`config.mk`:
```
export PLATFORM = ihp-sg13g2
export DESIGN_NAME = interval_capture_flat
export DESIGN_NICKNAME = d
export VERILOG_FILES = /design/src/rtl/interval_capture_if.sv /design/src/rtl/interval_capture.sv /design/src/flat_wrapper.sv
export SDC_FILE = /design/constraint.sdc
export NUM_CORES = 1
export LEC_CHECK = 0
export ABC_AREA = 1
export BUFFER_PORTS_ARGS = -buffer_cell sg13g2_buf_2
export CAP_MARGIN = 20
export CORE_AREA = 22 22 85 88
export DETAILED_ROUTE_END_ITERATION = 6
export DIE_AREA = 0 0 107 110
export HOLD_SLACK_MARGIN = 0.15
export PLACE_DENSITY = 0.6
export SLEW_MARGIN = 20
export SYNTH_ARGS = -nofsm -noshare
export SYNTH_HDL_FRONTEND = slang
export SYNTH_SLANG_ARGS = --single-unit
```
`constraint.sdc`:
```
create_clock -name clk -period 0.8 [get_ports clk]
set_input_delay 0.16 -clock clk [delete_from_list [all_inputs] [get_ports clk]]
set_output_delay 0.16 -clock clk [all_outputs]
set_load 0.05 [all_outputs]
```
`src/rtl/interval_capture_if.sv`:
```
// Bundles the event inputs and capture outputs of interval_capture.
interface interval_capture_if #(
    parameter int WIDTH = 5
);
    logic             enable;
    logic             start;
    logic             stop;
    logic             ack;
    logic [WIDTH-1:0] value;
    logic             valid;
    logic             busy;
    logic             overflow;
    logic             lost;

    modport master (
        output enable, start, stop, ack,
        input  value, valid, busy, overflow, lost
    );

    modport slave (
        input  enable, start, stop, ack,
        output value, valid, busy, overflow, lost
    );
endinterface

```
`src/rtl/interval_capture.sv`:
```
// Counts enabled ticks between start and stop and captures the interval, saturating at 2^WIDTH-1.
// Define CAPTURE_ACK_EN to hold valid until ack and flag stops dropped while unacknowledged.
module interval_capture #(
    parameter int WIDTH = 5
) (
    input  logic              clk,
    input  logic              reset,
    interval_capture_if.slave bus
);
    localparam logic [WIDTH-1:0] MAX = {WIDTH{1'b1}};

    typedef enum logic [1:0] {
        IDLE,
        RUN,
        SAT
    } state_t;

    state_t           state;
    state_t           state_next;
    logic [WIDTH-1:0] count;
    logic [WIDTH-1:0] count_next;
    logic [WIDTH-1:0] value_q;
    logic [WIDTH-1:0] value_next;
    logic             valid_q;
    logic             valid_next;
    logic             overflow_q;
    logic             overflow_next;
    logic             lost_q;
    logic             lost_next;
    logic [WIDTH:0]   sum;
    logic             reach;
    logic             sum_hit;
    logic             capture;
    logic             accept;

    // One extra bit so the add can never wrap before it is clamped.
    assign sum     = {1'b0, count} + {{WIDTH{1'b0}}, bus.enable};
    assign reach   = (sum >= {1'b0, MAX});
    assign sum_hit = (state == SAT) || reach;
    assign capture = (state != IDLE) && bus.stop;

`ifdef CAPTURE_ACK_EN
    assign accept = capture && !(valid_q && !bus.ack);
`else
    logic unused_ack;
    assign unused_ack = bus.ack;
    assign accept     = capture;
`endif

    always_ff @(posedge clk or negedge reset) begin
        if (!reset) begin
            state      <= IDLE;
            count      <= '0;
            value_q    <= '0;
            valid_q    <= 1'b0;
            overflow_q <= 1'b0;
            lost_q     <= 1'b0;
        end else begin
            state      <= state_next;
            count      <= count_next;
            value_q    <= value_next;
            valid_q    <= valid_next;
            overflow_q <= overflow_next;
            lost_q     <= lost_next;
        end
    end

    always_comb begin
        state_next    = state;
        count_next    = count;
        value_next    = value_q;
        overflow_next = overflow_q;
`ifdef CAPTURE_ACK_EN
        valid_next    = valid_q && !bus.ack;
        lost_next     = lost_q && !bus.ack;
`else
        valid_next    = 1'b0;
        lost_next     = 1'b0;
`endif

        case (state)
            IDLE: begin
                if (bus.start) begin
                    state_next = RUN;
                    count_next = '0;
                end
            end
            RUN, SAT: begin
                // A start alongside stop restarts immediately, so back-to-back intervals lose no tick.
                if (bus.stop || bus.start) begin
                    state_next = bus.start ? RUN : IDLE;
                    count_next = '0;
                end else if (state == RUN && bus.enable) begin
                    if (reach) begin
                        state_next = SAT;
                        count_next = MAX;
                    end else begin
                        count_next = sum[WIDTH-1:0];
                    end
                end
            end
            default: begin
                state_next = IDLE;
                count_next = '0;
            end
        endcase

        if (accept) begin
            value_next    = sum_hit ? MAX : sum[WIDTH-1:0];
            overflow_next = sum_hit;
            valid_next    = 1'b1;
        end
`ifdef CAPTURE_ACK_EN
        if (capture && !accept) begin
            lost_next = 1'b1;
        end
`endif
    end

    assign bus.value    = value_q;
    assign bus.valid    = valid_q;
    assign bus.overflow = overflow_q;
    assign bus.lost     = lost_q;
    assign bus.busy     = (state != IDLE);
endmodule
```
`src/flat_wrapper.sv`:
```
// flat-port wrapper written by rule: the top's interface ports become plain ports
module interval_capture_flat 
#(
    parameter int WIDTH = 5
)
  (clk, reset, bus_enable, bus_start, bus_stop, bus_ack, bus_value, bus_valid, bus_busy, bus_overflow, bus_lost);
  interval_capture_if #(.WIDTH(WIDTH)) bus_i ();
  input  logic clk;
  input  logic reset;
  input wire logic [$bits(bus_i.enable)-1:0] bus_enable;
  input wire logic [$bits(bus_i.start)-1:0] bus_start;
  input wire logic [$bits(bus_i.stop)-1:0] bus_stop;
  input wire logic [$bits(bus_i.ack)-1:0] bus_ack;
  output wire logic [$bits(bus_i.value)-1:0] bus_value;
  output wire logic [$bits(bus_i.valid)-1:0] bus_valid;
  output wire logic [$bits(bus_i.busy)-1:0] bus_busy;
  output wire logic [$bits(bus_i.overflow)-1:0] bus_overflow;
  output wire logic [$bits(bus_i.lost)-1:0] bus_lost;
  assign bus_i.enable = bus_enable;
  assign bus_i.start = bus_start;
  assign bus_i.stop = bus_stop;
  assign bus_i.ack = bus_ack;
  assign bus_value = bus_i.value;
  assign bus_valid = bus_i.valid;
  assign bus_busy = bus_i.busy;
  assign bus_overflow = bus_i.overflow;
  assign bus_lost = bus_i.lost;
  interval_capture #(.WIDTH(WIDTH)) u_core (.clk(clk), .reset(reset), .bus(bus_i));
endmodule
```
==> impl_metrics.tcl, run 1 <==
set metrics [dict create \
    antenna_found_initial 0 \
    vias 691 \
    cts-root-buf "buf_2" \
    vias_per_cell 4.90 \
    yosys-top-cells-area "dfrbpq_1 (50%), nand2_1 (13%), nor2_1 (5.8%)" \
    synthCells 96 \
    clkSinkCount 14 \
    drt_pass1_iterations 4 \
    clock.fmax_ghz 1.14 \
    power_mw 2.70 \
    grt_pass1_vias 691 \
    rsz0062_at_grt "true" \
    numCtsBuffers 3 \
    initial_core_util_pct 33.8 \
    synth_nets 102 \
    design_area_sq_mm 0.00183 \
    post-synth-top-count-cell "nand2_1" \
    drt_iter0_drc 23 \
    place_area_sq_mm 0.00164 \
    netlist_top_cells_count "nand2_1 (24), dfrbpq_1 (14), inv_1 (14)" \
    violations "setup timing" \
    wirelength_mm 2.41 \
    drv_fanout 0 \
    r2r_cells 6 \
    num_antenna_cells 0 \
    die_area_sq_mm 0.0118 \
    required_ps 850 \
    area_growth_syn_to_layout_pct 34.3 \
    period_share_pct 110 \
    clk_latency_ps 180 \
    p_leak_nw 148 \
    fin_hold_ws_ps 224 \
    nets 148 \
    tns_ps -720 \
    vdd_drop_max_mv 6.22 \
    ys.flop_type "dfrbpq_1" \
    cts.htree.levels 1 \
    tightest_slew_ps 165 \
    grt_max_degree 9 \
    synth_area_sq_mm 0.00137 \
    clkSlewWorstSetupHoldPaths_ps 80 \
    cp.arrival_ps 930 \
    post_synth.cell_area_avg_sq_um 14.2 \
    setup_viol 14 \
    drc 0 \
    grt_pass1_wl_mm 3.84 \
    drive_above_1_share_pct 34.8 \
    max_cap_viol_count 0 \
    post-dp-hpwl_mm 1.83 \
    cp-end-kind "flip-flop" \
    cts_hold_buffers 0 \
    yosys_warnings 1 \
    crit_fanout 3 \
    worstSetupPathType "flip-flop to flip-flop" \
    rows 17 \
    netlist.area_leader.share_pct 50.2 \
    dp_worst_setup_slack_ps -82.0 \
    slew_headroom_pct 93.4 \
    ys_seq_elements 14 \
    p_per_area_mw_per_mm2 1470 \
    cts_tree "built" \
    slew_viol_final 0 \
    core_area_sq_mm 0.00404 \
    seq_area_frac_synth_pct 50.2 \
    clk_path_buf_depth 2 \
    pin_count 15 \
    port_buffers 12 \
    critical_path.startpoint_type "flip-flop" \
    fp.dieW_um 107 \
    status "finished, violations left" \
    clock_skew_ps 8.28 \
    die_h_um 110 \
    finalHoldViolCount 0 \
    ant_nets 0 \
    ys_types 20 \
    period_minus_slack_ps 879 \
    n_tap_cell 0 \
    setup_slack_ps -78.9 \
    place_congestion 0.464 \
    wire_per_inst_um 17.1 \
    hold_path_class "primary input to async pin" \
    synth_top_cell_by_area "dfrbpq_1" \
    grtUsageTotal_pct 2.93 \
    grt-ovfl-total 0 \
]
## cells by family after synthesis
| group | share of synthesized area [%] |
|---|---|
| simple gates | 29.5 |
| buf+inv | 7.44 |
| flops | 50.2 |
| compound gates | 9.16 |
| xor+xnor | 3.19 |
| other cells | 0.531 |
## flip-flops by register name, indices dropped and copies added, names as in the netlist
name                 flops
u_core.state             2
u_core.bus.value         5
u_core.count             5
u_core.bus.overflow      1
u_core.bus.valid         1
## cells in the final DEF (no fill, tap or decap)
cell      count
nand3_1       3
inv_8         1
o21ai_1       5
inv_2         3
a22oi_1       1
buf_8         3
nor2b_1       1
xnor2_1       2
a21oi_2       3
nand2b_1      1
inv_1        10
xor2_1        1
nor3_2        1
nand2_1      18
nand2_2      10
inv_4         1
dfrbpq_1     10
buf_1        26
nor2b_2       2
nor2_2        4
dfrbpq_2      4
tielo         1
nor2_1        9
buf_2        17
a21oi_1       4
## routing by layer
metal   share of wire, %  routed length (um)  up-vias  GRT usage [%]
Metal4               1.3                  32        0              0
Metal3                42                1000        8           4.55
Metal2                57                1370      288           7.48
Metal5                 0                   0        -              0
Metal1                 -                   -      395              -
## power breakdown
group	internal [mW]	switching, mW
Clock	0.0895	0.141
Combinational	0.460	0.709
Sequential	1.21	0.0906
Total	1.76	0.940
## metrics by stage
stage / cells / util, %
2_1_floorplan: 96 / -
3_3_place_gp: 128 / 40.7
3_5_place_dp: 128 / 40.7
4_1_cts: 137 / 43.2
5_1_grt: 141 / 45.4
6_report: 141 / 45.4
## layout make-up
cell class | instances | area [sq um]
clock buffers | 4 | 34.5
fillers | 251 | 2210
inverters | 15 | 105
multi-input cells | 65 | 615
flip-flops and latches | 14 | 693
tie cells | 1 | 7.26
repair buffers | 42 | 379
## path summary, 6_finish.rpt
path,slack (ps),from,to
min in group clk,300,u_core.bus.value[0],u_core.bus.value[0]
setup reg to reg,-80,u_core.state[1],u_core.count[4]
hold reg to reg,300,u_core.bus.value[0],u_core.bus.value[0]
hold / removal,220,reset,u_core.bus.value[1]
setup / recovery,-80,u_core.state[1],u_core.count[4]
max in group asynchronous,450,reset,u_core.bus.valid
## critical path: stages (launching register included)
cell and delay [ps]:
dfrbpq_2 240, xnor2_1 130, nor2b_2 90, buf_2 100
buf_1 70, nand2_2 40, o21ai_1 80
## what timing repair did
action | CTS | global route
gates resized for setup | 8 | 15
pin swaps | 6 | 14
setup buffers | 5 | 5
setup endpoints to repair | 10 | 14
Note: power is estimated with default switching activity, not from simulation.
==> run 2: changes to the inputs <==
- PLACE_DENSITY: 0.6 -> 0.65
==> run 2 against run 1 <==
Against the previous run:
- the run still ends with setup timing unresolved
- clock power hardly changed
- global-route usage is 0.32 points higher
- combinational power is 12% higher
- hold slack worse by 3.5 ps
- clock skew is 0.96 ps lower
- core utilization is 1.0 points higher
- cell count is 0.71% lower
- via count is 0.14% lower
- die area stayed put
- sequential cell count stayed put
- critical path depth is 1 lower
- critical path type is now flip-flop to output pin
==> impl_metrics.tcl, run 2 (synthesized netlist as in run 1, its figures left out) <==
set metrics [dict create \
    metal3_length_mm 1.04 \
    tightest_slew_ps 155 \
    die_h_um 110 \
    clkSlewWorstSetupHoldPaths_ps 80 \
    setup_viol 10 \
    post-dp-hpwl_mm 1.87 \
    slew_headroom_pct 93.8 \
    n_tap_cell 0 \
    final_cell_mix "buf_1 (22), nand2_1 (20), buf_2 (17)" \
    violations "setup timing" \
    clock_skew_ps 7.31 \
    metal2_length_mm 1.46 \
    ant_nets 0 \
    final_cells 140 \
    cp.arrival_ps 750 \
    nets 147 \
    critical_path.startpoint_type "flip-flop" \
    wire_per_inst_um 18.3 \
    rows 17 \
    grt_max_degree 9 \
    period_share_pct 114 \
    worstSetupPathType "flip-flop to output pin" \
    initial_core_util_pct 33.8 \
    fillerInstances 257 \
    rr_endpoint "u_core.state[1]" \
    p_leak_nw 146 \
    grtUsageTotal_pct 3.25 \
    clk_path_buf_depth 2 \
    port_buffers 12 \
    cpPeakStageDelay_ps 240 \
    wirelength_mm 2.57 \
    fin_util_pct 46.4 \
    rsz0062_at_grt "true" \
    crit_fanout 4 \
    required_ps 640 \
    fp.dieW_um 107 \
    fin_hold_ws_ps 220 \
    design_area_sq_mm 0.00188 \
    r2r_cells 9 \
    routed.top_layer "Metal4" \
    num_antenna_cells 0 \
    area_growth_syn_to_layout_pct 37.3 \
    hold_path_class "primary input to async pin" \
    cts_tree "built" \
    grt_pass1_vias 723 \
    drive_above_1_share_pct 35.0 \
    p_per_area_mw_per_mm2 1520 \
    pin_count 15 \
    metal4_length_um 63 \
    cts.htree.levels 1 \
    clkSinkCount 14 \
    crit_chain "inv_8, buf_1, nand2_2, buf_8, buf_16" \
    tns_ps -720 \
    slew_viol_final 0 \
    grt-ovfl-total 0 \
    die_area_sq_mm 0.0118 \
    drt_pass1_iterations 3 \
    drt_iter0_drc 47 \
    clock.fmax_ghz 1.10 \
    numCtsBuffers 3 \
    finalHoldViolCount 0 \
    status "finished, violations left" \
    setup_slack_ps -110 \
    vdd_drop_max_mv 7.64 \
    crit_slowest_cell "dfrbpq_2" \
    r2r-start "u_core.state[1]" \
    drv_fanout 0 \
    core_area_sq_mm 0.00404 \
    period_minus_slack_ps 910 \
    vias_per_cell 4.93 \
    antenna_found_initial 0 \
    place_area_sq_mm 0.00166 \
    final_common_cell "buf_1" \
    place_congestion 0.471 \
    reg2reg_slack_ps -90 \
    vias 690 \
    cp-end-kind "output pin" \
    clk_latency_ps 180 \
    place_inst 129 \
    drc 0 \
    cts-root-buf "buf_2" \
    max_cap_viol_count 0 \
    grt_pass1_wl_mm 4.18 \
]
==> run 2: changes by cell type in the layout (fill, tap and decap cells not counted), sizes merged <==
cell / before / now
buf: 46 / 45
==> run 2: final cells by class <==
| cell class | instances | area, sq um | area share, % |
|---|---|---|---|
| flip-flops and latches | 14 | 693 | 36.9 |
| multi-input cells | 65 | 602 | 32.1 |
| repair buffers | 41 | 434 | 23.1 |
| inverters | 15 | 105 | 5.61 |
| clock buffers | 4 | 34.5 | 1.84 |
| tie cells | 1 | 7.26 | 0.387 |
==> run 2: how the worst max path moves through the flow <==
stage / slack (ps) / from / end
3_5_place_dp: -80 / bus_start / u_core.count[2]
3_3_place_gp: -60 / bus_start / u_core.count[2]
5_1_grt: -170 / u_core.state[1] / u_core.state[0]
2_1_floorplan: -50 / u_core.state[0] / u_core.state[0]
4_1_cts: -80 / u_core.state[1] / u_core.count[0]
6_report: -110 / u_core.state[1] / bus_busy
==> run 2: worst max-delay path, delay by kind of cell, from the launching register on <==
kind	cells	cell delay, ps
and+or+nand+nor	1	70
DFF	1	240
buffers and inverters	4	270
==> run 2: what timing repair did <==
item | CTS | global route
resized for setup | 6 | 17
setup buffers | 3 | 4
pin swaps | 5 | 13
setup endpoints to repair | 12 | 14
hold buffers | 0 | 0
==> run 2: where the power goes <==
part	internal (mW)	total, mW	switching (mW)
combinational	0.583	1.31	0.730
sequential	1.21	1.31	0.0959
clock	0.0895	0.231	0.141
==> run 2: layer usage <==
layer   global-route usage, %  vias up
Metal2                   8.58      289
Metal4                      0        0
Metal5                      0        -
Metal3                   4.84       10
Metal1                      -      391
==> run 2: per-stage QoR <==
stage / setup WS, ps / power, mW
global placement: -55.8 / 2.28
detailed placement: -82.5 / 2.30
floorplan: -51.4 / 1.98
global route: -169 / 3.00
CTS: -82.8 / 2.62
finish: -110 / 2.85
==> run 3: changes to the inputs <==
- PLACE_DENSITY: 0.65 -> 0.54
==> run 3 against run 2 <==
Against the previous run:
- the flow still finishes with violations (setup timing)
- combinational power is 18% lower
- critical path depth increased by 1
- global-route usage down 0.31 points
- core utilization fell by 2.1 points
==> impl_metrics.tcl, run 3 (synthesized netlist as in run 1, its figures left out) <==
set metrics [dict create \
    place_area_sq_mm 0.00166 \
    wire_per_inst_um 16.3 \
    violations "setup timing" \
    p_leak_nw 146 \
    period_minus_slack_ps 876 \
    cts-root-buf "buf_2" \
    metal3_length_um 999 \
    cpPeakStageDelay_ps 260 \
    gr-usage-metal3_pct 4.52 \
    rsz0062_at_grt "true" \
    crit_buf_inv 1 \
    period_share_pct 109 \
    setup_viol 10 \
    port_buffers 12 \
    clk_path_buf_depth 2 \
    grt-ovfl-total 0 \
    clock_skew_ps 3.36 \
    tightest_slew_ps 139 \
    nets 146 \
    critical_path.startpoint_type "flip-flop" \
    vias 657 \
    drv_fanout 0 \
    slew_headroom_pct 94.4 \
    cp-end-kind "flip-flop" \
    n_tap_cell 0 \
    top_usage_layer "Metal2" \
    area.sequential_sq_um 693 \
    crit_slowest_cell "dfrbpq_2" \
    p_per_area_mw_per_mm2 1460 \
    required_ps 860 \
    drt_iter0_drc 21 \
    core_area_sq_mm 0.00404 \
    drive_above_1_share_pct 32.4 \
    setup_slack_ps -75.7 \
    gr-usage-metal2_pct 7.56 \
    worstSetupPathType "flip-flop to flip-flop" \
    grt_pass1_vias 663 \
    grt_max_degree 9 \
    vias_per_cell 4.73 \
    cts_hold_buffers 0 \
    metal2_length_mm 1.25 \
    crit_start "u_core.state[1]" \
    drc 0 \
    numCtsBuffers 3 \
    max_cap_viol_count 0 \
    crit_fanout 3 \
    die_area_sq_mm 0.0118 \
    place_congestion 0.456 \
    ant_nets 0 \
    drt_pass1_iterations 4 \
    slew_viol_final 0 \
    pin_count 15 \
    metal4_length_um 13 \
    cts.htree.levels 1 \
    num_antenna_cells 0 \
    status "finished, violations left" \
    post-dp-hpwl_mm 1.85 \
    fin_hold_ws_ps 224 \
    tns_ps -476 \
    cp.arrival_ps 930 \
    grtUsageTotal_pct 2.94 \
    fillerInstances 268 \
    clkSlewWorstSetupHoldPaths_ps 80 \
    die_h_um 110 \
    clock.fmax_ghz 1.14 \
    wirelength_mm 2.26 \
    crit_chain "xnor2_1, nor2b_2, buf_1, nand2_1, nand3_1, a21oi_1" \
    cts_tree "built" \
    cpLargestDelayFamily "flip-flops" \
    rows 17 \
    finalHoldViolCount 0 \
    r2r-start "u_core.state[1]" \
    power_mw 2.62 \
    hold_path_class "primary input to async pin" \
    multiInputGateArea_sq_um 608 \
    fin_util_pct 44.3 \
    clk_latency_ps 180 \
    design_area_sq_mm 0.00179 \
    grt_pass1_wl_mm 3.72 \
    area_growth_syn_to_layout_pct 31.1 \
    final_common_cell "buf_1" \
    initial_core_util_pct 33.8 \
    fp.dieW_um 107 \
    antenna_found_initial 0 \
    clkSinkCount 14 \
    vdd_drop_max_mv 4.90 \
    grt_util_metal4_pct 0 \
    final_cell_mix "buf_1 (26), nand2_1 (19), buf_2 (16)" \
]
-- run 3: changes by cell type in the layout (fill, tap and decap cells not counted), sizes merged --
cell,previous run,this run
buf,45,44
-- run 3: final timing paths --
check                                      endpoint  slack (ps)  cells after the start
worst min register to register  u_core.bus.value[4]         300                      2
worst max-delay path                u_core.state[1]         -80                      6
worst max register to register      u_core.state[1]         -80                      6
max in group asynchronous          u_core.bus.valid         460                      2
worst min-delay path            u_core.bus.value[1]         220                      1
min in group clk                u_core.bus.value[4]         300                      2
-- run 3: what timing repair did --
item                       in CTS  in global routing
pin swaps                       1                  9
hold endpoints to repair        0                  0
gates resized for setup         6                 11
setup endpoints to repair      11                 14
setup buffers                   2                  3
-- run 3: layout make-up --
cell class / count / area share (%)
clock buffers: 4 / 1.93
inverters: 15 / 5.67
multi-input cells: 65 / 33.9
flip-flops and latches: 14 / 38.7
tie cells: 1 / 0.405
repair buffers: 40 / 19.4
-- run 3: where the power goes --
group	total, mW	internal (mW)	switching, mW
combinational	1.08	0.403	0.678
sequential	1.31	1.21	0.0946
clock	0.230	0.0895	0.140
total	2.62	1.71	0.913
-- run 3: per-layer routing --
metal / share of wire [%] / vias to the layer above
Metal5: 0 / -
Metal4: 0.57 / 0
Metal3: 44 / 4
Metal2: 55 / 266
Metal1: - / 387
-- run 3: stage by stage --
| stage | setup WS (ps) | cells |
|---|---|---|
| 2_1_floorplan | -51.4 | 96 |
| 3_3_place_gp | -63.9 | 130 |
| 3_5_place_dp | -77.4 | 130 |
| 4_1_cts | -82.6 | 136 |
| 5_1_grt | -174 | 139 |
| 6_report | -75.7 | 139 |
-- run 3: worst reg2reg max path: cells and delay by family (launching register included) --
kind | cells | stage delay, ps
xor+xnor | 1 | 130
buf+inv | 1 | 80
compound gates | 1 | 90
simple gates | 3 | 200
flops | 1 | 260
